### src/rtl/matrix_subtractor_seq_if.sv
// Stream bundle for the element-serial 3x3 matrix subtractor.
// The slave modport is the subtractor's view; master is the producer/consumer side.
interface matrix_subtractor_seq_if #(
    parameter int W = 16
);
    logic         in_valid;
    logic         in_ready;
    logic [W-1:0] in_a;
    logic [W-1:0] in_b;
    logic         out_valid;
    logic         out_ready;
    logic [W-1:0] out_diff;
    logic [3:0]   out_idx;
    logic         out_borrow;
    logic         out_last;
    logic         mat_done;

    modport slave (
        input  in_valid, in_a, in_b, out_ready,
        output in_ready, out_valid, out_diff, out_idx, out_borrow, out_last, mat_done
    );

    modport master (
        output in_valid, in_a, in_b, out_ready,
        input  in_ready, out_valid, out_diff, out_idx, out_borrow, out_last, mat_done
    );
endinterface

### src/rtl/matrix_subtractor_seq.sv
// Element-serial 3x3 matrix subtractor D = A - B.
// Loads nine (a,b) pairs, buffers the differences, then drains D row-major.
// Optional macro SUB_SAT_EN: underflowing elements are stored as 0 instead of wrapping.
//
// state   | meaning
// --------+--------------------------------------------------
// S_LOAD  | accepting input pairs, wr_idx_q counts 0..8
// S_DRAIN | presenting buffered D[rd_idx_q] downstream, 0..8
module matrix_subtractor_seq #(
    parameter int W = 16,
    parameter int N = 9
) (
    input  logic                    clk,
    input  logic                    rst_n,
    matrix_subtractor_seq_if.slave  bus
);
    localparam logic [0:0] S_LOAD   = 1'b0;
    localparam logic [0:0] S_DRAIN  = 1'b1;
    localparam logic [3:0] LAST_IDX = 4'(N - 1);

    logic [0:0]   state_q, state_d;
    logic [3:0]   wr_idx_q, wr_idx_d;
    logic [3:0]   rd_idx_q, rd_idx_d;
    logic [W-1:0] diff_q [N];
    logic [N-1:0] brw_q;

    logic         in_fire;
    logic         drain;
    logic         under;
    logic [W-1:0] raw_diff;
    logic [W-1:0] wr_data;

    assign drain    = (state_q == S_DRAIN);
    assign in_fire  = (state_q == S_LOAD) && bus.in_valid && (wr_idx_q <= LAST_IDX);
    assign under    = (bus.in_a < bus.in_b);
    assign raw_diff = bus.in_a - bus.in_b;

`ifdef SUB_SAT_EN
    assign wr_data = under ? '0 : raw_diff;
`else
    assign wr_data = raw_diff;
`endif

    // Next-state and index advance; out-of-range indices are pulled back to 0.
    always_comb begin
        state_d  = state_q;
        wr_idx_d = wr_idx_q;
        rd_idx_d = rd_idx_q;
        case (state_q)
            S_LOAD: begin
                if (wr_idx_q > LAST_IDX) begin
                    wr_idx_d = '0;
                end else if (in_fire) begin
                    if (wr_idx_q == LAST_IDX) begin
                        wr_idx_d = '0;
                        state_d  = S_DRAIN;
                    end else begin
                        wr_idx_d = wr_idx_q + 4'd1;
                    end
                end
            end
            S_DRAIN: begin
                if (rd_idx_q > LAST_IDX) begin
                    rd_idx_d = '0;
                end else if (bus.out_ready) begin
                    if (rd_idx_q == LAST_IDX) begin
                        rd_idx_d = '0;
                        state_d  = S_LOAD;
                    end else begin
                        rd_idx_d = rd_idx_q + 4'd1;
                    end
                end
            end
            default: begin
                state_d  = S_LOAD;
                wr_idx_d = '0;
                rd_idx_d = '0;
            end
        endcase
    end

    // Control registers with synchronous active-low reset.
    always_ff @(posedge clk) begin
        if (!rst_n) begin
            state_q  <= S_LOAD;
            wr_idx_q <= '0;
            rd_idx_q <= '0;
        end else begin
            state_q  <= state_d;
            wr_idx_q <= wr_idx_d;
            rd_idx_q <= rd_idx_d;
        end
    end

    // Difference/borrow buffer; contents are don't-care after reset, so no reset term.
    always_ff @(posedge clk) begin
        if (rst_n && in_fire) begin
            diff_q[wr_idx_q] <= wr_data;
            brw_q[wr_idx_q]  <= under;
        end
    end

    assign bus.in_ready   = (state_q == S_LOAD);
    assign bus.out_valid  = drain;
    assign bus.out_idx    = rd_idx_q;
    assign bus.out_diff   = drain ? diff_q[rd_idx_q] : '0;
    assign bus.out_borrow = drain & brw_q[rd_idx_q];
    assign bus.out_last   = drain && (rd_idx_q == LAST_IDX);
    assign bus.mat_done   = drain && (rd_idx_q == LAST_IDX) && bus.out_ready;
endmodule

### src/flat_wrapper.sv
// flat-port wrapper written by rule: the top's interface ports become plain ports
module matrix_subtractor_seq_flat 
#(
    parameter int W = 16,
    parameter int N = 9
)
  (clk, rst_n, bus_in_valid, bus_in_a, bus_in_b, bus_out_ready, bus_in_ready, bus_out_valid, bus_out_diff, bus_out_idx, bus_out_borrow, bus_out_last, bus_mat_done);
  matrix_subtractor_seq_if #(.W(W)) bus_i ();
  input  logic clk;
  input  logic rst_n;
  input wire logic [$bits(bus_i.in_valid)-1:0] bus_in_valid;
  input wire logic [$bits(bus_i.in_a)-1:0] bus_in_a;
  input wire logic [$bits(bus_i.in_b)-1:0] bus_in_b;
  input wire logic [$bits(bus_i.out_ready)-1:0] bus_out_ready;
  output wire logic [$bits(bus_i.in_ready)-1:0] bus_in_ready;
  output wire logic [$bits(bus_i.out_valid)-1:0] bus_out_valid;
  output wire logic [$bits(bus_i.out_diff)-1:0] bus_out_diff;
  output wire logic [$bits(bus_i.out_idx)-1:0] bus_out_idx;
  output wire logic [$bits(bus_i.out_borrow)-1:0] bus_out_borrow;
  output wire logic [$bits(bus_i.out_last)-1:0] bus_out_last;
  output wire logic [$bits(bus_i.mat_done)-1:0] bus_mat_done;
  assign bus_i.in_valid = bus_in_valid;
  assign bus_i.in_a = bus_in_a;
  assign bus_i.in_b = bus_in_b;
  assign bus_i.out_ready = bus_out_ready;
  assign bus_in_ready = bus_i.in_ready;
  assign bus_out_valid = bus_i.out_valid;
  assign bus_out_diff = bus_i.out_diff;
  assign bus_out_idx = bus_i.out_idx;
  assign bus_out_borrow = bus_i.out_borrow;
  assign bus_out_last = bus_i.out_last;
  assign bus_mat_done = bus_i.mat_done;
  matrix_subtractor_seq #(.W(W), .N(N)) u_core (.clk(clk), .rst_n(rst_n), .bus(bus_i));
endmodule
### config.mk
export PLATFORM = asap7
export DESIGN_NAME = matrix_subtractor_seq_flat
export DESIGN_NICKNAME = d
export VERILOG_FILES = /design/src/rtl/matrix_subtractor_seq_if.sv /design/src/rtl/matrix_subtractor_seq.sv /design/src/flat_wrapper.sv
export SDC_FILE = /design/constraint.sdc
export NUM_CORES = 1
export LEC_CHECK = 0
export BUFFER_PORTS_ARGS = -buffer_cell BUFx2_ASAP7_75t_R
export CORE_MARGIN = 1.2
export CORE_UTILIZATION = 40
export CORNER = TC
export DETAILED_ROUTE_END_ITERATION = 7
export SLEW_MARGIN = 20
export SYNTH_ARGS = -nofsm -noshare
export SYNTH_HDL_FRONTEND = slang
export SYNTH_SLANG_ARGS = --single-unit
### constraint.sdc
# times in ps, capacitances in fF
create_clock -name clk -period 350 [get_ports clk]
set_input_delay 87.5 -clock clk [delete_from_list [all_inputs] [get_ports clk]]
set_output_delay 87.5 -clock clk [all_outputs]
set_load 10 [all_outputs]
### asap7_excerpts/config.mk
# Some lines of asap7/config.mk
# The design's config.mk overrides what is set with ?=.
export DONT_USE_CELLS          = *x1p*_ASAP7* *xp*_ASAP7*
export DONT_USE_CELLS          += SDF* ICG*
export IO_PLACER_H             ?= M4
export IO_PLACER_V             ?= M5
export MIN_ROUTING_LAYER       ?= M2
export MIN_CLK_ROUTING_LAYER   ?= M4
export MAX_ROUTING_LAYER       ?= M7
### asap7_excerpts/tech.lef
# Some lines of asap7/lef/asap7_tech_1x_201209.lef
LAYER M2
  TYPE ROUTING ;
  DIRECTION HORIZONTAL ;
  WIDTH 0.018 ;
  PITCH 0.045 0.036 ;
END M2
LAYER M3
  TYPE ROUTING ;
  DIRECTION VERTICAL ;
  PITCH 0.036 ;
  WIDTH 0.018 ;
END M3
LAYER M4
  TYPE ROUTING ;
  DIRECTION HORIZONTAL ;
  PITCH 0.048 ;
  WIDTH 0.024 ;
END M4
LAYER M5
  TYPE ROUTING ;
  DIRECTION VERTICAL ;
  PITCH 0.048 ;
  WIDTH 0.024 ;
END M5
LAYER M6
  TYPE ROUTING ;
  DIRECTION HORIZONTAL ;
  PITCH 0.064 ;
  WIDTH 0.032 ;
END M6
LAYER M7
  TYPE ROUTING ;
  DIRECTION VERTICAL ;
  PITCH 0.064 ;
  WIDTH 0.032 ;
  TYPE ROUTING ;
  DIRECTION VERTICAL ;
END M7
# Some lines of asap7/lef/asap7sc7p5t_28_R_1x_220121a.lef
SITE asap7sc7p5t
  CLASS CORE ;
  SIZE 0.054 BY 0.270 ;
END asap7sc7p5t
### asap7_excerpts/setRC.tcl
# Some lines of asap7/setRC.tcl
# kohm/um and fF/um, for estimates until the routed wires are extracted.
set_layer_rc -layer M2 -resistance 4.62311E-02 -capacitance 1.84542E-01
set_layer_rc -layer M3 -resistance 3.63251E-02 -capacitance 1.53955E-01
set_layer_rc -layer M4 -resistance 2.03083E-02 -capacitance 1.89434E-01
set_layer_rc -layer M5 -resistance 1.93005E-02 -capacitance 1.71593E-01
set_layer_rc -layer M6 -resistance 1.18619E-02 -capacitance 1.76146E-01
set_layer_rc -layer M7 -resistance 1.25311E-02 -capacitance 1.47030E-01
set_wire_rc -signal -resistance 3.23151E-02 -capacitance 1.73323E-01
set_wire_rc -clock -resistance 5.13971E-02 -capacitance 1.44549E-01
### asap7_excerpts/cells.lib
/* Parts of the Liberty data used for synthesis and timing (excerpt, values as in the source). It
   holds, for a selection of cell families, the type with the most total area after synthesis (run
   1). It also covers part of the worst setup path after synthesis (run 1). Delay tables are given
   for some arcs of that path, cut to the rows and columns near its slews and loads. Where several
   tables fit an arc's edges, the slowest sets its delay; tables that set no delay on this path are
   left out. Further tables are examples, with their first few index points only. Units and nominal
   conditions, the same in each file, are given once. Other cells, attributes and tables are
   omitted. */
/* asap7/lib/NLDM/asap7sc7p5t_AO_RVT_TT_nldm_211120.lib.gz */
library (asap7sc7p5t_AO_RVT_TT_nldm_211120) {
  delay_model : table_lookup;
  capacitive_load_unit (1,ff);
  leakage_power_unit : "1pW";
  time_unit : "1ps";
  voltage_unit : "1V";
  nom_temperature : 25;
  nom_voltage : 0.7;
  operating_conditions (PVT_0P7V_25C) {
    process : 1;
    temperature : 25;
    voltage : 0.7;
  }
  lu_table_template (delay_template_7x7_x1) {
    variable_1 : input_net_transition;
    variable_2 : total_output_net_capacitance;
  }
  cell (AO21x1_ASAP7_75t_R) {
    area : 0.08748;
    leakage_power () {
      value : 121.333;
    }
    pin (Y) {
      direction : output;
      function : "(A1 * A2) + (B)";
      max_capacitance : 46.08;
    }
    pin (A1) {
      direction : input;
      capacitance : 0.556025;
    }
    pin (A2) {
      direction : input;
      capacitance : 0.57002;
    }
    pin (B) {
      direction : input;
      capacitance : 0.570737;
    }
  }
  cell (AO32x1_ASAP7_75t_R) {
    area : 0.11664;
    pin (Y) {
      direction : output;
      function : "(A1 * A2 * A3) + (B1 * B2)";
      max_capacitance : 46.08;
      timing () {
        related_pin : "A1";
        timing_sense : positive_unate;
        timing_type : combinational;
        when : "(A2 * A3 * B1 * !B2)";
        cell_rise (delay_template_7x7_x1) {
          index_1 ("40, 80");
          index_2 ("5.76, 11.52");
          values ( \
            "54.1182, 77.0557", \
            "61.2712, 84.4358" \
          );
        }
      }
    }
    pin (A1) {
      direction : input;
      capacitance : 0.502399;
    }
    pin (A2) {
      direction : input;
      capacitance : 0.416872;
    }
    pin (A3) {
      direction : input;
      capacitance : 0.465327;
    }
    pin (B1) {
      direction : input;
      capacitance : 0.443051;
    }
    pin (B2) {
      direction : input;
      capacitance : 0.401133;
    }
  }
}
/* asap7/lib/NLDM/asap7sc7p5t_INVBUF_RVT_TT_nldm_220122.lib.gz */
library (asap7sc7p5t_INVBUF_RVT_TT_nldm_211120) {
  lu_table_template (delay_template_7x7_x1) {
    variable_1 : input_net_transition;
    variable_2 : total_output_net_capacitance;
  }
  cell (BUFx2_ASAP7_75t_R) {
    area : 0.0729;
    pin (Y) {
      direction : output;
      function : "A";
      max_capacitance : 92.16;
      timing () {
        related_pin : "A";
        timing_sense : positive_unate;
        timing_type : combinational;
        cell_rise (delay_template_7x7_x1) {
          index_1 ("10, 20, 40");
          index_2 ("1.44, 2.88, 5.76, 11.52, 23.04");
          values ( \
            "18.9382, 22.2233, 28.3809, 39.8884, 62.7182", \
            "22.2077, 25.515, 31.5351, 43.0399, 65.9169", \
            "27.6291, 31.04, 37.1229, 48.6769, 71.4952" \
          );
        }
        cell_fall (delay_template_7x7_x1) {
          index_1 ("80, 160");
          index_2 ("5.76, 11.52");
          values ( \
            "48.1008, 57.9234", \
            "61.1634, 71.2342" \
          );
        }
      }
    }
    pin (A) {
      direction : input;
      capacitance : 0.534279;
    }
  }
  cell (INVx1_ASAP7_75t_R) {
    area : 0.04374;
    pin (Y) {
      direction : output;
      function : "!A";
      max_capacitance : 46.08;
      timing () {
        related_pin : "A";
        timing_sense : negative_unate;
        timing_type : combinational;
        cell_rise (delay_template_7x7_x1) {
          index_1 ("20, 40");
          index_2 ("0.72, 1.44");
          values ( \
            "11.5932, 15.2686", \
            "15.6899, 20.6986" \
          );
        }
      }
    }
    pin (A) {
      direction : input;
      capacitance : 0.619928;
    }
  }
}
/* asap7/lib/NLDM/asap7sc7p5t_OA_RVT_TT_nldm_211120.lib.gz */
library (asap7sc7p5t_OA_RVT_TT_nldm_211120) {
  power_lut_template (power_template_7x7_x1) {
    variable_1 : input_transition_time;
    variable_2 : total_output_net_capacitance;
  }
  cell (OA211x2_ASAP7_75t_R) {
    area : 0.11664;
    leakage_power () {
      value : 158.446;
    }
    pin (Y) {
      direction : output;
      function : "(A1 * B * C) + (A2 * B * C)";
      max_capacitance : 92.16;
      internal_power () {
        related_pin : "C";
        when : "(!A1 * A2 * B)";
        rise_power (power_template_7x7_x1) {
          index_1 ("5, 10, 20");
          index_2 ("1.44, 2.88, 5.76");
          values ( \
            "0.182451, 0.188444, 0.196101", \
            "0.18054, 0.186668, 0.194851", \
            "0.179179, 0.184837, 0.192528" \
          );
        }
      }
    }
    pin (A1) {
      direction : input;
      capacitance : 0.488092;
    }
    pin (A2) {
      direction : input;
      capacitance : 0.516908;
    }
    pin (B) {
      direction : input;
      capacitance : 0.393812;
    }
    pin (C) {
      direction : input;
      capacitance : 0.404454;
    }
  }
}
/* asap7/lib/NLDM/asap7sc7p5t_SEQ_RVT_TT_nldm_220123.lib */
library (asap7sc7p5t_SEQ_RVT_TT_nldm_220123) {
  lu_table_template (delay_template_7x7) {
    variable_1 : input_net_transition;
    variable_2 : total_output_net_capacitance;
  }
  power_lut_template (passive_power_template_7x1) {
    variable_1 : input_transition_time;
  }
  cell (DFFHQNx1_ASAP7_75t_R) {
    area : 0.2916;
    leakage_power () {
      value : 229.737;
    }
    pin (QN) {
      direction : output;
      function : "IQN";
      max_capacitance : 46.08;
      timing () {
        related_pin : "CLK";
        timing_sense : non_unate;
        timing_type : rising_edge;
        cell_fall (delay_template_7x7) {
          index_1 ("5, 10");
          index_2 ("11.52, 23.04, 46.08");
          values ( \
            "92.0028, 130.155, 205.035", \
            "93.7363, 131.906, 206.78" \
          );
        }
      }
    }
    pin (CLK) {
      direction : input;
      capacitance : 0.474736;
      internal_power () {
        when : "(!D * !QN)";
        fall_power (passive_power_template_7x1) {
          index_1 ("5, 10, 20");
          values ( \
            "0.573837, 0.570405, 0.564506" \
          );
        }
      }
    }
    pin (D) {
      direction : input;
      capacitance : 0.558822;
    }
    ff (IQN,IQNN) {
      clocked_on : "CLK";
      next_state : "!D";
    }
  }
}
/* asap7/lib/NLDM/asap7sc7p5t_SIMPLE_RVT_TT_nldm_211120.lib.gz */
library (asap7sc7p5t_SIMPLE_RVT_TT_nldm_211120) {
  cell (AND2x2_ASAP7_75t_R) {
    area : 0.08748;
    leakage_power () {
      value : 149.786;
    }
    pin (Y) {
      direction : output;
      function : "(A * B)";
      max_capacitance : 92.16;
    }
    pin (A) {
      direction : input;
      capacitance : 0.483326;
    }
    pin (B) {
      direction : input;
      capacitance : 0.526322;
    }
  }
  cell (NAND2x1_ASAP7_75t_R) {
    area : 0.08748;
    leakage_power () {
      value : 91.2355;
    }
    pin (Y) {
      direction : output;
      function : "(!A) + (!B)";
      max_capacitance : 46.08;
    }
    pin (A) {
      direction : input;
      capacitance : 0.990183;
    }
    pin (B) {
      direction : input;
      capacitance : 0.990331;
    }
  }
}
Yosys cells after proc, flatten, opt, wreduce, memory -nomap -nowiden

Memories as Yosys holds them, arrays and structs flattened. A register that Yosys moved wholly into a read port is not among the register bits.
Cells that the tools add are included.

Bits in registers: 18
Memories kept: 1
Memory bits (writable): 144
Word-level logic and storage cells: 52

Memory list:

| name          | words | width | rd ports | clocked after memory_dff | write ports | RTL line                    | RTL |
|---|---|---|---|---|---|---|---|
| u_core.diff_q | 9     | 16    | 1        | 1                        | 1           | matrix_subtractor_seq.sv:24 | `logic [W-1:0] diff_q [N];` |

Eq/ne operators: 2
Reduce and logical (&&, ||, !) cells: 10
$add $sub $neg: 3
Muxes and demuxes: 23
Bitwise logic cells: 2
$lt $le $gt $ge: 7

Operators by type and width:

| cell                                                                                 | count |
|---|---|
| 4-bit two-way mux                                                                    | 8 |
| 16-bit less-than comparator                                                          | 1 |
| 16-bit two-way mux                                                                   | 1 |
| 16-bit subtractor                                                                    | 1 |
| 4-bit by 5-bit less-than comparator with 1-bit output (second input constant)        | 2 |
| 1-bit two-way mux                                                                    | 10 |
| 9-bit bitwise mux                                                                    | 1 |
| 4-bit by 1-bit adder with 4-bit output (second input constant)                       | 2 |
| 4-bit == test (second input constant)                                                | 2 |
| 4-bit > comparator (second input constant)                                           | 2 |
| 1-bit logical AND                                                                    | 6 |
| 1-bit binary-select mux with 4-bit select                                            | 1 |
| 1-bit demux with 4-bit select                                                        | 1 |
| 4-bit by 1-bit greater-or-equal comparator with 1-bit output (second input constant) | 1 |
| 4-bit <= comparator (second input constant)                                          | 1 |
| 2-bit AND reduction                                                                  | 2 |
| 2-bit nonzero test                                                                   | 2 |
| 1-bit one-hot mux with 2 select lines                                                | 1 |
| 1-bit AND                                                                            | 1 |
| 1-bit inverter                                                                       | 1 |

Logic depth before layout (Yosys ltp)

Gate-level depths: netlist (run 1).

Depth after elaboration: 6
Mapped depth: 9

Worst setup path after synthesis (run 1)

Ideal clock, no wire load.

Path kind: register -> output
Start point: reg u_core.state_q (netlist: u_core.bus.out_valid)
End point: out bus_out_borrow
Path buffers: 3
Setup slack: -54.5 ps
Arrival time: 317.0 ps
Stages on the path, launching flop included: 6
Path through: DFFHQNx1 BUFx2 INVx1 BUFx2 BUFx2 AO32x1

Longest elaborated chain between the ends: 1

RTL lines:

| element                | RTL line                     | RTL |
|---|---|---|
| from (decl)            | matrix_subtractor_seq.sv:21  | `logic [0:0] state_q, state_d;` |
| from (signal assigned) | matrix_subtractor_seq.sv:89  | `state_q <= state_d;` |
| 1-bit AND              | matrix_subtractor_seq.sv:107 | `assign bus.out_borrow = drain & brw_q[rd_idx_q];` |
| to (decl)              | flat_wrapper.sv:19           | `output wire logic [$bits(bus_i.out_borrow)-1:0] bus_out_borrow;` |

Every way passes these cells.

Use of the excerpt's cells after synthesis (run 1)

Cells by type:

| cell type                     | count | area of all instances (µm²) |
|---|---|---|
| DFFHQNx1                      | 166   | 48.406 |
| OA211x2                       | 98    | 11.431 |
| AO21x1                        | 118   | 10.323 |
| NAND2x1                       | 110   | 9.623 |
| AND2x2                        | 78    | 6.823 |
| INVx1                         | 121   | 5.293 |
| BUFx2                         | 65    | 4.738 |
| AO32x1                        | 3     | 0.350 |
| types not in the excerpt (27) | 341   | 36.742 |
| total                         | 1,100 | 133.728 |

Slew, load and delay along the worst setup path after synthesis (run 1)

Ideal clock, no wire load.

Path kind: register -> output
Launch clock arrival: 0.0 ps

Arc by arc:

| cell type | pins      | edge in and out | input slew (ps) | fanout | output load (fF) | cell delay (ps) | output arrival (ps) |
|---|---|---|---|---|---|---|---|
| DFFHQNx1  | CLK to QN | rise to fall    | 0.0             | 4      | 12.42            | 93.2            | 93.2 |
| BUFx2     | A to Y    | fall to fall    | 94.6            | 10     | 7.64             | 53.7            | 147.0 |
| INVx1     | A to Y    | fall to rise    | 32.1            | 2      | 1.12             | 16.6            | 163.5 |
| BUFx2     | A to Y    | rise to rise    | 18.7            | 10     | 4.36             | 28.2            | 191.7 |
| BUFx2     | A to Y    | rise to rise    | 23.0            | 10     | 14.32            | 49.5            | 241.2 |
| AO32x1    | A1 to Y   | rise to rise    | 66.0            | 1      | 10.00            | 75.8            | 317.0 |

Arrival time: 317.0 ps
Data required time: 262.5 ps
Setup slack: -54.5 ps

==> results of run 1 <==
## cell families after synthesis
| family | synth area share [%] |
|---|---|
| fa+ha+maj | 1.43 |
| flops | 36.2 |
| buf+inv | 7.96 |
| xor+xnor | 3.39 |
| compound gates | 25.5 |
| simple gates | 25.5 |
## placed cells by master (no fill, tap or decap), types with 4 or more instances in the layout
cell	n
BUFx3	55
OA211x2	98
INVx3	4
BUFx6f	29
AND4x1	5
AO21x2	17
AO21x1	118
OR2x2	13
NOR2x1	65
INVx1	116
AOI21x1	5
INVx2	4
XOR2x2	10
OAI21x1	4
BUFx12f	6
AND2x2	78
AO31x2	5
OA21x2	60
MAJx2	13
OR3x1	47
NAND2x1	109
BUFx2	44
DFFHQNx1	163
OR4x1	33
XNOR2x2	15
AND3x1	24
BUFx10	19
## area by class of cell
class                      instances  area (um2)
sequential                       166        48.5
tap                              134        3.91
inverter                         121        5.38
clock buffer                      24        5.41
fill                            1661         176
clock inverter                     8        1.20
multi-input combinational        743        74.8
timing repair buffer             135        13.9
## layer usage
layer / vias up / track usage, % / routed length (um)
M1: 3890 / - / -
M2: 5428 / 20.6 / 1280
M3: 449 / 17.0 / 1450
M4: 42 / 2.20 / 247
M5: 0 / 1.57 / 45
M6: 0 / 0 / 0
M7: - / 0 / 0
## flip-flops by register name (all words and copies together) (netlist names), named ones only
name                  count
u_core.brw_q              9
u_core.bus.out_idx        4
u_core.bus.out_valid      1
u_core.diff_q           144
u_core.wr_idx_q           4
## per-stage QoR
| stage | std cells | TNS (ps) |
|---|---|---|
| 2_1_floorplan | 1100 | 0 |
| 3_3_place_gp | 1297 | -2076 |
| 3_5_place_dp | 1297 | -2077 |
| 4_1_cts | 1330 | -1978 |
| 5_1_grt | 1331 | -2200 |
| 6_report | 1331 | -1941 |
## synthesized netlist by cell type
library cell	n
NOR2x1	65
AO221x2	1
AO21x1	118
DFFHQNx1	166
NAND2x1	110
XNOR2x1	3
OR2x2	13
BUFx3	2
BUFx6f	3
AOI21x1	5
AO32x1	3
OA211x2	98
AOI211x1	2
FAx1	1
NAND3x1	3
BUFx2	65
OAI21x1	4
AO211x2	1
AND3x1	25
XOR2x2	10
OR4x1	33
AO21x2	17
XNOR2x2	15
OR3x1	47
AND2x2	78
OAI22x1	1
AND4x1	5
OA21x2	60
AO31x2	5
INVx1	121
AOI221x1	1
OA222x2	1
OA31x2	3
AND3x2	2
MAJx2	13
## worst reg2reg max path: cells and delay by family (launching register included)
kind / cells / stage delay, ps
flops: 1 / 75
simple gates: 5 / 176
buf+inv: 1 / 30
compound gates: 1 / 38
## worst max path at each step
stage                     start                        endpoint  cells after the start
floorplan              register                bus_out_diff[10]                      7
global placement    bus_in_b[0]  u_core.diff_q[6][12]$_DFFE_PP_                     10
detailed placement  bus_in_b[0]  u_core.diff_q[6][12]$_DFFE_PP_                     10
CTS                    register                 bus_out_diff[5]                      8
global route           register                 bus_out_diff[5]                      8
finish                 register                 bus_out_diff[9]                      8
## power breakdown
part / switching [mW] / internal [mW]
clock network: 0.235 / 0.339
registers: 0.0768 / 0.788
logic: 0.247 / 0.346
## timing repair
item                       4_1_cts  5_1_grt
gates resized for setup         55        4
gates cloned                     0        1
setup endpoints to repair       19       20
hold endpoints to repair         0        0
setup buffers                    1        0
hold buffers                     0        0
==> metrics.cfg, run 1 <==
[finish]
drive_gt1_share_pct = 41.4
fin_util_pct = 46.5
syn2layout_area_growth_pct = 14.5
nNetsFinal = 1221
diodes = 0
design_area_um2 = 153

[power_and_ir_drop]
p_per_area_nw_per_um2 = 13300
power.total_mw = 2.03
power.leakage_nw = 153
ir_worst_vdd_mv = 4.21

[sta]
worst_slew_pin_slew_ps = 257
setup_ws_ps = -117
rsz0062_at_grt = true
setup_viol = 19
layout_min_cycle_time_ps = 467
fin_worst_skew_ps = 5.29
finalCritPeriodShare_pct = 133
hold_ws_ps = 25.8
finalHoldViolCount = 0
max_freq_mhz = 2140
slew_viol_final = 0
slew-limit-headroom_pct = 19.6

[yosys]
synth_largest_area_cell = DFFHQNx1
synth_nets = 1137
ys_seq_area_share_pct = 36.2
syn_area_um2 = 134
ys_ff_latch = 166
synth_top_area_share_pct = 36.2
synth_cell_type_count = 35
avgSynthCellArea_um2 = 0.122
synth_area_leaders = DFFHQNx1, OA211x2, AO21x1, NAND2x1, AND2x2
ys.warnings.count = 1
synth_cells = 1100

[clock_network]
numCtsBuffers = 17
worstSkewPairLatency_ps = 86
h-tree-depth = 4
cts.sinks = 166
clkTransAtPathRegs_ps = 16
clockRootBuffer = BUFx4
clockBufferDepth = 2
cts_tree = built

[placed_design]
placed_cell_area_um2 = 144
pre_cts_slack_ps = -42.6
gp_congestion = 0.544
dp_hpwl_um = 2140
io_buffers = 60

[routing]
wl_per_cell_um = 2.27
final_antenna_net_count = 0
first_pass_iters = 4
num_vias = 9809
drt-total-wl_um = 3030
vias_per_cell = 7.37
remaining_drc_errors = 0
initialDrtViolationCount = 229

[critical_path]
rrSetupSlack_ps = 25
arrival_ps = 379
critPathKind = reg -> out
crit_buf_inv = 3
rr_endpoint = u_core.diff_q[2][14]$_DFFE_PP_
startpoint_type = register
timing.rr.start = u_core.bus.out_valid$_SDFF_PN0_
endpoint_kind = output pin
rr_worst_depth = 7
crit_chain = BUFx12f > BUFx12f > NAND2x1 > OA211x2 > OR3x1 > AO21x1 > OA211x2 > BUFx6f
crit_required_ps = 263
path_delay_family = compound AO/OA/AOI/OAI gates
max_stage_delay_ps = 67
critPathSlowestCell = DFFHQNx3
worstPathMaxFanout = 24

[floorplanning]
initial_core_util_pct = 40.6
core-area_um2 = 329
ios = 61
rows = 67
die_area_um2 = 428
die_y_um = 20.7
die_w_um = 20.7

[worst_hold_path]
hold_depth = 2
hold_class = in -> reg
worstHoldStart = rst_n
hold_end = u_core.wr_idx_q[1]$_SDFFE_PN0P_

[grt]
grt-ovfl-total = 0
track_usage_pct = 8.53
grt_pass1_wl_um = 4660
grt_max_degree = 31
grt_pass1_vias = 8849

[status]
violations = negative setup slack
status = complete, but fails checks

[job]
max_cap_violations = 0

(Power assumes the default switching activity.)
==> inputs of run 2 (changes only) <==
--- a/config.mk
+++ b/config.mk
@@ -6,6 +6,7 @@
 export NUM_CORES = 1
 export LEC_CHECK = 0
 export BUFFER_PORTS_ARGS = -buffer_cell BUFx2_ASAP7_75t_R
+export CORE_ASPECT_RATIO = 0.9
 export CORE_MARGIN = 1.2
 export CORE_UTILIZATION = 40
 export CORNER = TC
==> run 2 against run 1 <==
Effect of this change:
- the run still ends with negative setup slack unresolved
- total power up 0.75%
- sequential cell count unchanged
- cell count up 0.30%
- sequential share of layout area down 0.52 points
- sequential power about the same
- largest power group unchanged
- highest routed layer unchanged
==> metrics.cfg, run 2 (synthesis results as in run 1) <==
[grt]
track_usage_pct = 8.87  ; +0.34 points
grt_max_degree = 28  ; -9.7%
grt_pass1_wl_um = 4800  ; +2.9%
grt_pass1_vias = 8824  ; -0.28%
grt-ovfl-total = 0  ; unchanged

[finish]
top_register = u_core.diff_q
drive_gt1_share_pct = 42.2  ; +0.83 points
largest_reg_flops = 144  ; unchanged
nNetsFinal = 1233  ; +0.98%
layout_common_cells = DFFHQNx1, AO21x1, INVx1, NAND2x1, OA211x2
syn2layout_area_growth_pct = 16.4
fill_cells = 1707  ; +2.8%
diodes = 0  ; unchanged
instances_no_fill = 1335  ; +0.30%
final_common_cell = DFFHQNx1
top_regs = u_core.diff_q (144), u_core.brw_q (9)

[sta]
layout_min_cycle_time_ps = 472  ; +5.93 ps
max_freq_mhz = 2120  ; -1.3%
finalCritPeriodShare_pct = 135  ; +1.7 points
rsz0062_at_grt = true
slew-limit-headroom_pct = 32.3  ; +13 points
slew_viol_final = 0  ; unchanged
worst_slew_pin_slew_ps = 217  ; -40.7 ps
fin_worst_skew_ps = 5.96  ; +0.673 ps
setup_viol = 19  ; unchanged
finalHoldViolCount = 0  ; unchanged
setup_ws_ps = -122  ; -5.93 ps

[routing]
drt-total-wl_um = 3220  ; +6.2%
wl_per_cell_um = 2.41  ; +5.9%
initialDrtViolationCount = 266  ; +16%
num_vias = 10000  ; +2.3%
first_pass_iters = 4  ; unchanged
final_antenna_net_count = 0  ; unchanged
remaining_drc_errors = 0  ; unchanged
vias_per_cell = 7.52  ; +2.0%

[worst_hold_path]
hold_class = in -> reg

[floorplanning]
initial_core_util_pct = 40.9  ; +0.27 points
rows = 63  ; -6.0%
die_area_um2 = 428  ; about the same
ios = 61  ; unchanged
die_y_um = 19.7  ; -4.5%
die_w_um = 21.7  ; +4.8%
core-area_um2 = 327  ; -0.67%

[clock_network]
cts_tree = built
h-tree-depth = 4  ; unchanged
numCtsBuffers = 17  ; unchanged
clockBufferDepth = 2  ; unchanged
clkTransAtPathRegs_ps = 18  ; about the same
worstSkewPairLatency_ps = 88  ; +2 ps
cts.sinks = 166  ; unchanged
clockRootBuffer = BUFx4
cts_hold_buf = 0  ; unchanged

[critical_path]
crit_required_ps = 263  ; about the same
crit_end = bus_out_diff[12]
worstPathMaxFanout = 11  ; -54%
startpoint_type = register
rr_worst_depth = 7  ; unchanged
endpoint_kind = output pin
arrival_ps = 385  ; +6 ps
rrSetupSlack_ps = 40  ; +14 ps
timing.rr.start = u_core.bus.out_valid$_SDFF_PN0_
critPathKind = reg -> out
rr_endpoint = u_core.diff_q[3][14]$_DFFE_PP_

[placed_design]
pre_cts_slack_ps = -37.3  ; +5.32 ps
dp_hpwl_um = 2110  ; -1.2%
io_buffers = 60  ; unchanged
gp_congestion = 0.548  ; +0.61%
place_inst = 1288  ; -0.69%

[status]
violations = negative setup slack
status = complete, but fails checks

[power_and_ir_drop]
power.leakage_nw = 161  ; +4.8%
p_per_area_nw_per_um2 = 13200  ; -0.93%
ir_worst_vdd_mv = 5.02  ; +19%

[job]
max_cap_violations = 0  ; unchanged

==> run 2: where the power goes <==
part | internal [mW] | switching [mW] | total [mW]
sequential | 0.788 | 0.0755 | 0.863
combinational | 0.350 | 0.247 | 0.597
clock | 0.351 | 0.236 | 0.587
total | 1.49 | 0.558 | 2.05
==> run 2: cell type report <==
cell class	instances	area, um2	share of cell area (%)
Sequential cell	166	48.5	31.1
Clock buffer	25	5.63	3.62
Inverter	121	5.38	3.46
Multi-Input combinational cell	743	75.1	48.2
Tap cell	126	3.67	2.36
Clock inverter	7	1.15	0.740
Timing Repair Buffer	147	16.2	10.4
==> run 2: metrics by stage <==
step                total power [mW]  setup TNS (ps)  instance area [um2]  hold WS, ps  utilization (%)
finish                          2.05           -1995                  156         39.2             47.6
global route                    2.10           -2210                  156         35.1             47.6
detailed placement              1.46           -1738                  144         65.2             44.0
floorplan                       1.39               0                  134         63.6                -
global placement                1.46           -1760                  144         65.2             44.0
CTS                             2.05           -1965                  155         37.2             47.3
==> run 2: how the worst min path moves through the flow <==
stage                             startpoint                               to  slack (ps)  cells past startpoint
6_report                       bus_out_ready  u_core.bus.out_valid$_SDFF_PN0_          39                      3
2_1_floorplan  u_core.diff_q[1][1]$_DFFE_PP_    u_core.diff_q[1][1]$_DFFE_PP_          64                      2
3_5_place_dp   u_core.diff_q[8][1]$_DFFE_PP_    u_core.diff_q[8][1]$_DFFE_PP_          65                      2
5_1_grt                        bus_out_ready  u_core.bus.out_valid$_SDFF_PN0_          35                      3
3_3_place_gp   u_core.diff_q[8][1]$_DFFE_PP_    u_core.diff_q[8][1]$_DFFE_PP_          65                      2
4_1_cts                        bus_out_ready  u_core.bus.out_valid$_SDFF_PN0_          37                      3
==> run 2: worst max-delay path: stages, from the launching register on <==
cell      delay (ps)
DFFHQNx3          82
BUFx6f            32
BUFx4f            28
OA211x2           34
OR3x1             29
AO21x1            21
OA211x2           41
BUFx6f            25
==> run 2: timing repair <==
item                                    4_1_cts  5_1_grt
cloned                                        5        4
endpoints found under the setup margin       20       20
setup buffers                                 6        0
gates resized for setup                      81       11
pin swaps                                     5        9
==> run 2: metal layers <==
| metal | wire length, um | GRT usage, % | vias to the layer above |
|---|---|---|---|
| M6 | 0 | 0 | 0 |
| M3 | 1480 | 17.0 | 512 |
| M2 | 1440 | 22.5 | 5554 |
| M1 | - | - | 3914 |
| M4 | 249 | 2.03 | 53 |
| M7 | 0 | 0 | - |
| M5 | 47 | 1.50 | 0 |
==> inputs of run 3 (changes only) <==
--- a/config.mk
+++ b/config.mk
@@ -11,6 +11,7 @@
 export CORE_UTILIZATION = 40
 export CORNER = TC
 export DETAILED_ROUTE_END_ITERATION = 7
+export MAX_ROUTING_LAYER = M5
 export SLEW_MARGIN = 20
 export SYNTH_ARGS = -nofsm -noshare
 export SYNTH_HDL_FRONTEND = slang
==> run 3 against run 2 <==
Effect of this change:
- the run still ends with negative setup slack unresolved
- via count down 0.95%
- core utilization down 0.089 points
- total power grew 1.4%
- register-to-register slack lost 3 ps
- clock-buffer cell count increased by 4
- clock power rose by 5.3%
- fmax grew 2.0%
- clock skew rose by 0.13 ps
- sequential cell count unchanged
- routed wire length down 1.3%
- first-iteration DRC count decreased by 30%
- worst setup slack better by 9.3 ps
- largest cell class unchanged
==> metrics.cfg, run 3 (synthesis results as in run 1) <==
[placed_design]
gp_congestion = 0.591  ; +8.0%
place_inst = 1289  ; +0.078%
dp_hpwl_um = 2100  ; -0.34%
io_buffers = 60  ; unchanged
placed_cell_area_um2 = 144  ; about the same

[routing]
first_pass_iters = 4  ; unchanged
num_vias = 9938  ; -0.95%
drt-total-wl_um = 3180  ; -1.3%
remaining_drc_errors = 0  ; unchanged
wl_per_cell_um = 2.38  ; -1.2%
vias_per_cell = 7.45  ; -0.87%
initialDrtViolationCount = 187  ; -30%
final_antenna_net_count = 0  ; unchanged

[finish]
fill_cells = 1649  ; -3.4%
top_register = u_core.diff_q
drive_gt1_share_pct = 42.0  ; -0.21 points
fin_util_pct = 47.5  ; -0.089 points
largest_reg_flops = 144  ; unchanged
final_common_cell = DFFHQNx1
design_area_um2 = 155  ; -0.19%
syn2layout_area_growth_pct = 16.2
diodes = 0  ; unchanged
instances_no_fill = 1334  ; -0.075%
top_regs = u_core.diff_q (144), u_core.brw_q (9)
layout_common_cells = DFFHQNx1, AO21x1, INVx1, NAND2x1, OA211x2
nNetsFinal = 1232  ; -0.081%

[critical_path]
crit_chain = BUFx12f > BUFx12f > NAND2x1 > OA211x2 > OR3x1 > AO21x1 > OA211x2 > BUFx6f
arrival_ps = 376  ; -9 ps
worstPathMaxFanout = 13  ; +2
crit_required_ps = 263  ; about the same
timing.rr.start = u_core.wr_idx_q[1]$_SDFFE_PN0P_
critPathSlowestCell = DFFHQNx3
endpoint_kind = output pin
max_stage_delay_ps = 70  ; -12 ps
crit_buf_inv = 3  ; unchanged
path_delay_family = compound AO/OA/AOI/OAI gates
critPathKind = reg -> out
startpoint_type = register

[status]
violations = negative setup slack
status = complete, but fails checks

[job]
max_cap_violations = 0  ; unchanged

[sta]
setup_ws_ps = -113  ; +9.33 ps
rsz0062_at_grt = true
finalCritPeriodShare_pct = 132  ; -2.7 points
slew-limit-headroom_pct = 33.9  ; +1.5 points
final.setup.tns_ps = -1816  ; +179 ps
setup_viol = 19  ; unchanged
slew_viol_final = 0  ; unchanged
max_freq_mhz = 2160  ; +2.0%
finalHoldViolCount = 0  ; unchanged
worst_slew_pin_slew_ps = 212  ; -4.91 ps
layout_min_cycle_time_ps = 463  ; -9.33 ps
fin_worst_skew_ps = 6.09  ; +0.128 ps

[power_and_ir_drop]
p_per_area_nw_per_um2 = 13400  ; +1.6%
power.total_mw = 2.08  ; +1.4%
ir_worst_vdd_mv = 4.20  ; -16%
power.leakage_nw = 160  ; -0.52%

[clock_network]
clockBufferDepth = 2  ; unchanged
clockRootBuffer = BUFx4
cts_hold_buf = 0  ; unchanged
clkTransAtPathRegs_ps = 17  ; about the same
worstSkewPairLatency_ps = 85  ; -2 ps
cts_tree = built
h-tree-depth = 4  ; unchanged
numCtsBuffers = 17  ; unchanged
cts.sinks = 166  ; unchanged

[floorplanning]
die_w_um = 21.7  ; unchanged
die_area_um2 = 428  ; unchanged
rows = 63  ; unchanged
initial_core_util_pct = 40.9  ; unchanged
core-area_um2 = 327  ; unchanged
ios = 61  ; unchanged
die_y_um = 19.7  ; unchanged

[grt]
track_usage_pct = 11.5  ; +2.7 points
grt_max_degree = 28  ; unchanged
grt_pass1_wl_um = 4830  ; +0.65%
grt-ovfl-total = 0  ; unchanged
grt_pass1_vias = 8974  ; +1.7%

[worst_hold_path]
worstHoldStart = bus_out_ready
hold_class = in -> reg

[run 3: stage by stage]
stage | hold slack (ps) | worst slack (ps)
6_report | 40.8 | -113
5_1_grt | 37.2 | -123
4_1_cts | 38.0 | -111
3_5_place_dp | 65.5 | -37.8
3_3_place_gp | 65.4 | -38.1
2_1_floorplan | 63.6 | 0.203
[run 3: cell type report]
cell class,instances,area [um2],share of cell area (%)
multi-input combinational,743,75.0,48.3
inverter,121,5.38,3.46
clock inverter,3,0.496,0.319
sequential,166,48.5,31.2
tap,126,3.67,2.36
timing repair buffer,146,15.8,10.2
clock buffer,29,6.50,4.19
[run 3: metal layers]
layer	routed length, um	GRT usage [%]
M2	1440	22.7
M3	1470	17.1
M4	218	1.71
M5	48	1.58
M6	0	-
M7	0	-
[run 3: path summary, 6_finish.rpt]
kind	end	slack [ps]	cells after the start
hold / removal	u_core.bus.out_valid$_SDFF_PN0_	41	3
setup reg to reg	u_core.diff_q[1][14]$_DFFE_PP_	37	6
hold reg to reg	u_core.diff_q[8][4]$_DFFE_PP_	66	2
setup / recovery	bus_out_diff[10]	-113	8
[run 3: repair_timing]
action	4_1_cts	5_1_grt
gates cloned	5	1
gates resized for setup	87	1
endpoints found under the setup margin	20	19
hold endpoints to repair	0	0
pin swaps	6	3
setup buffers	6	1
[run 3: power breakdown]
part / switching (mW) / internal (mW) / leakage, nW
clock: 0.225 / 0.394 / 10.2
sequential: 0.0746 / 0.788 / 37.1
combinational: 0.246 / 0.349 / 113
total: 0.545 / 1.53 / 160
[run 3: worst register-to-register path: stages, from the launching register on]
cell,delay (ps)
DFFHQNx1,83
NAND2x1,49
NOR2x1,35
BUFx3,33
AND2x2,43
OA211x2,45
AND3x1,18
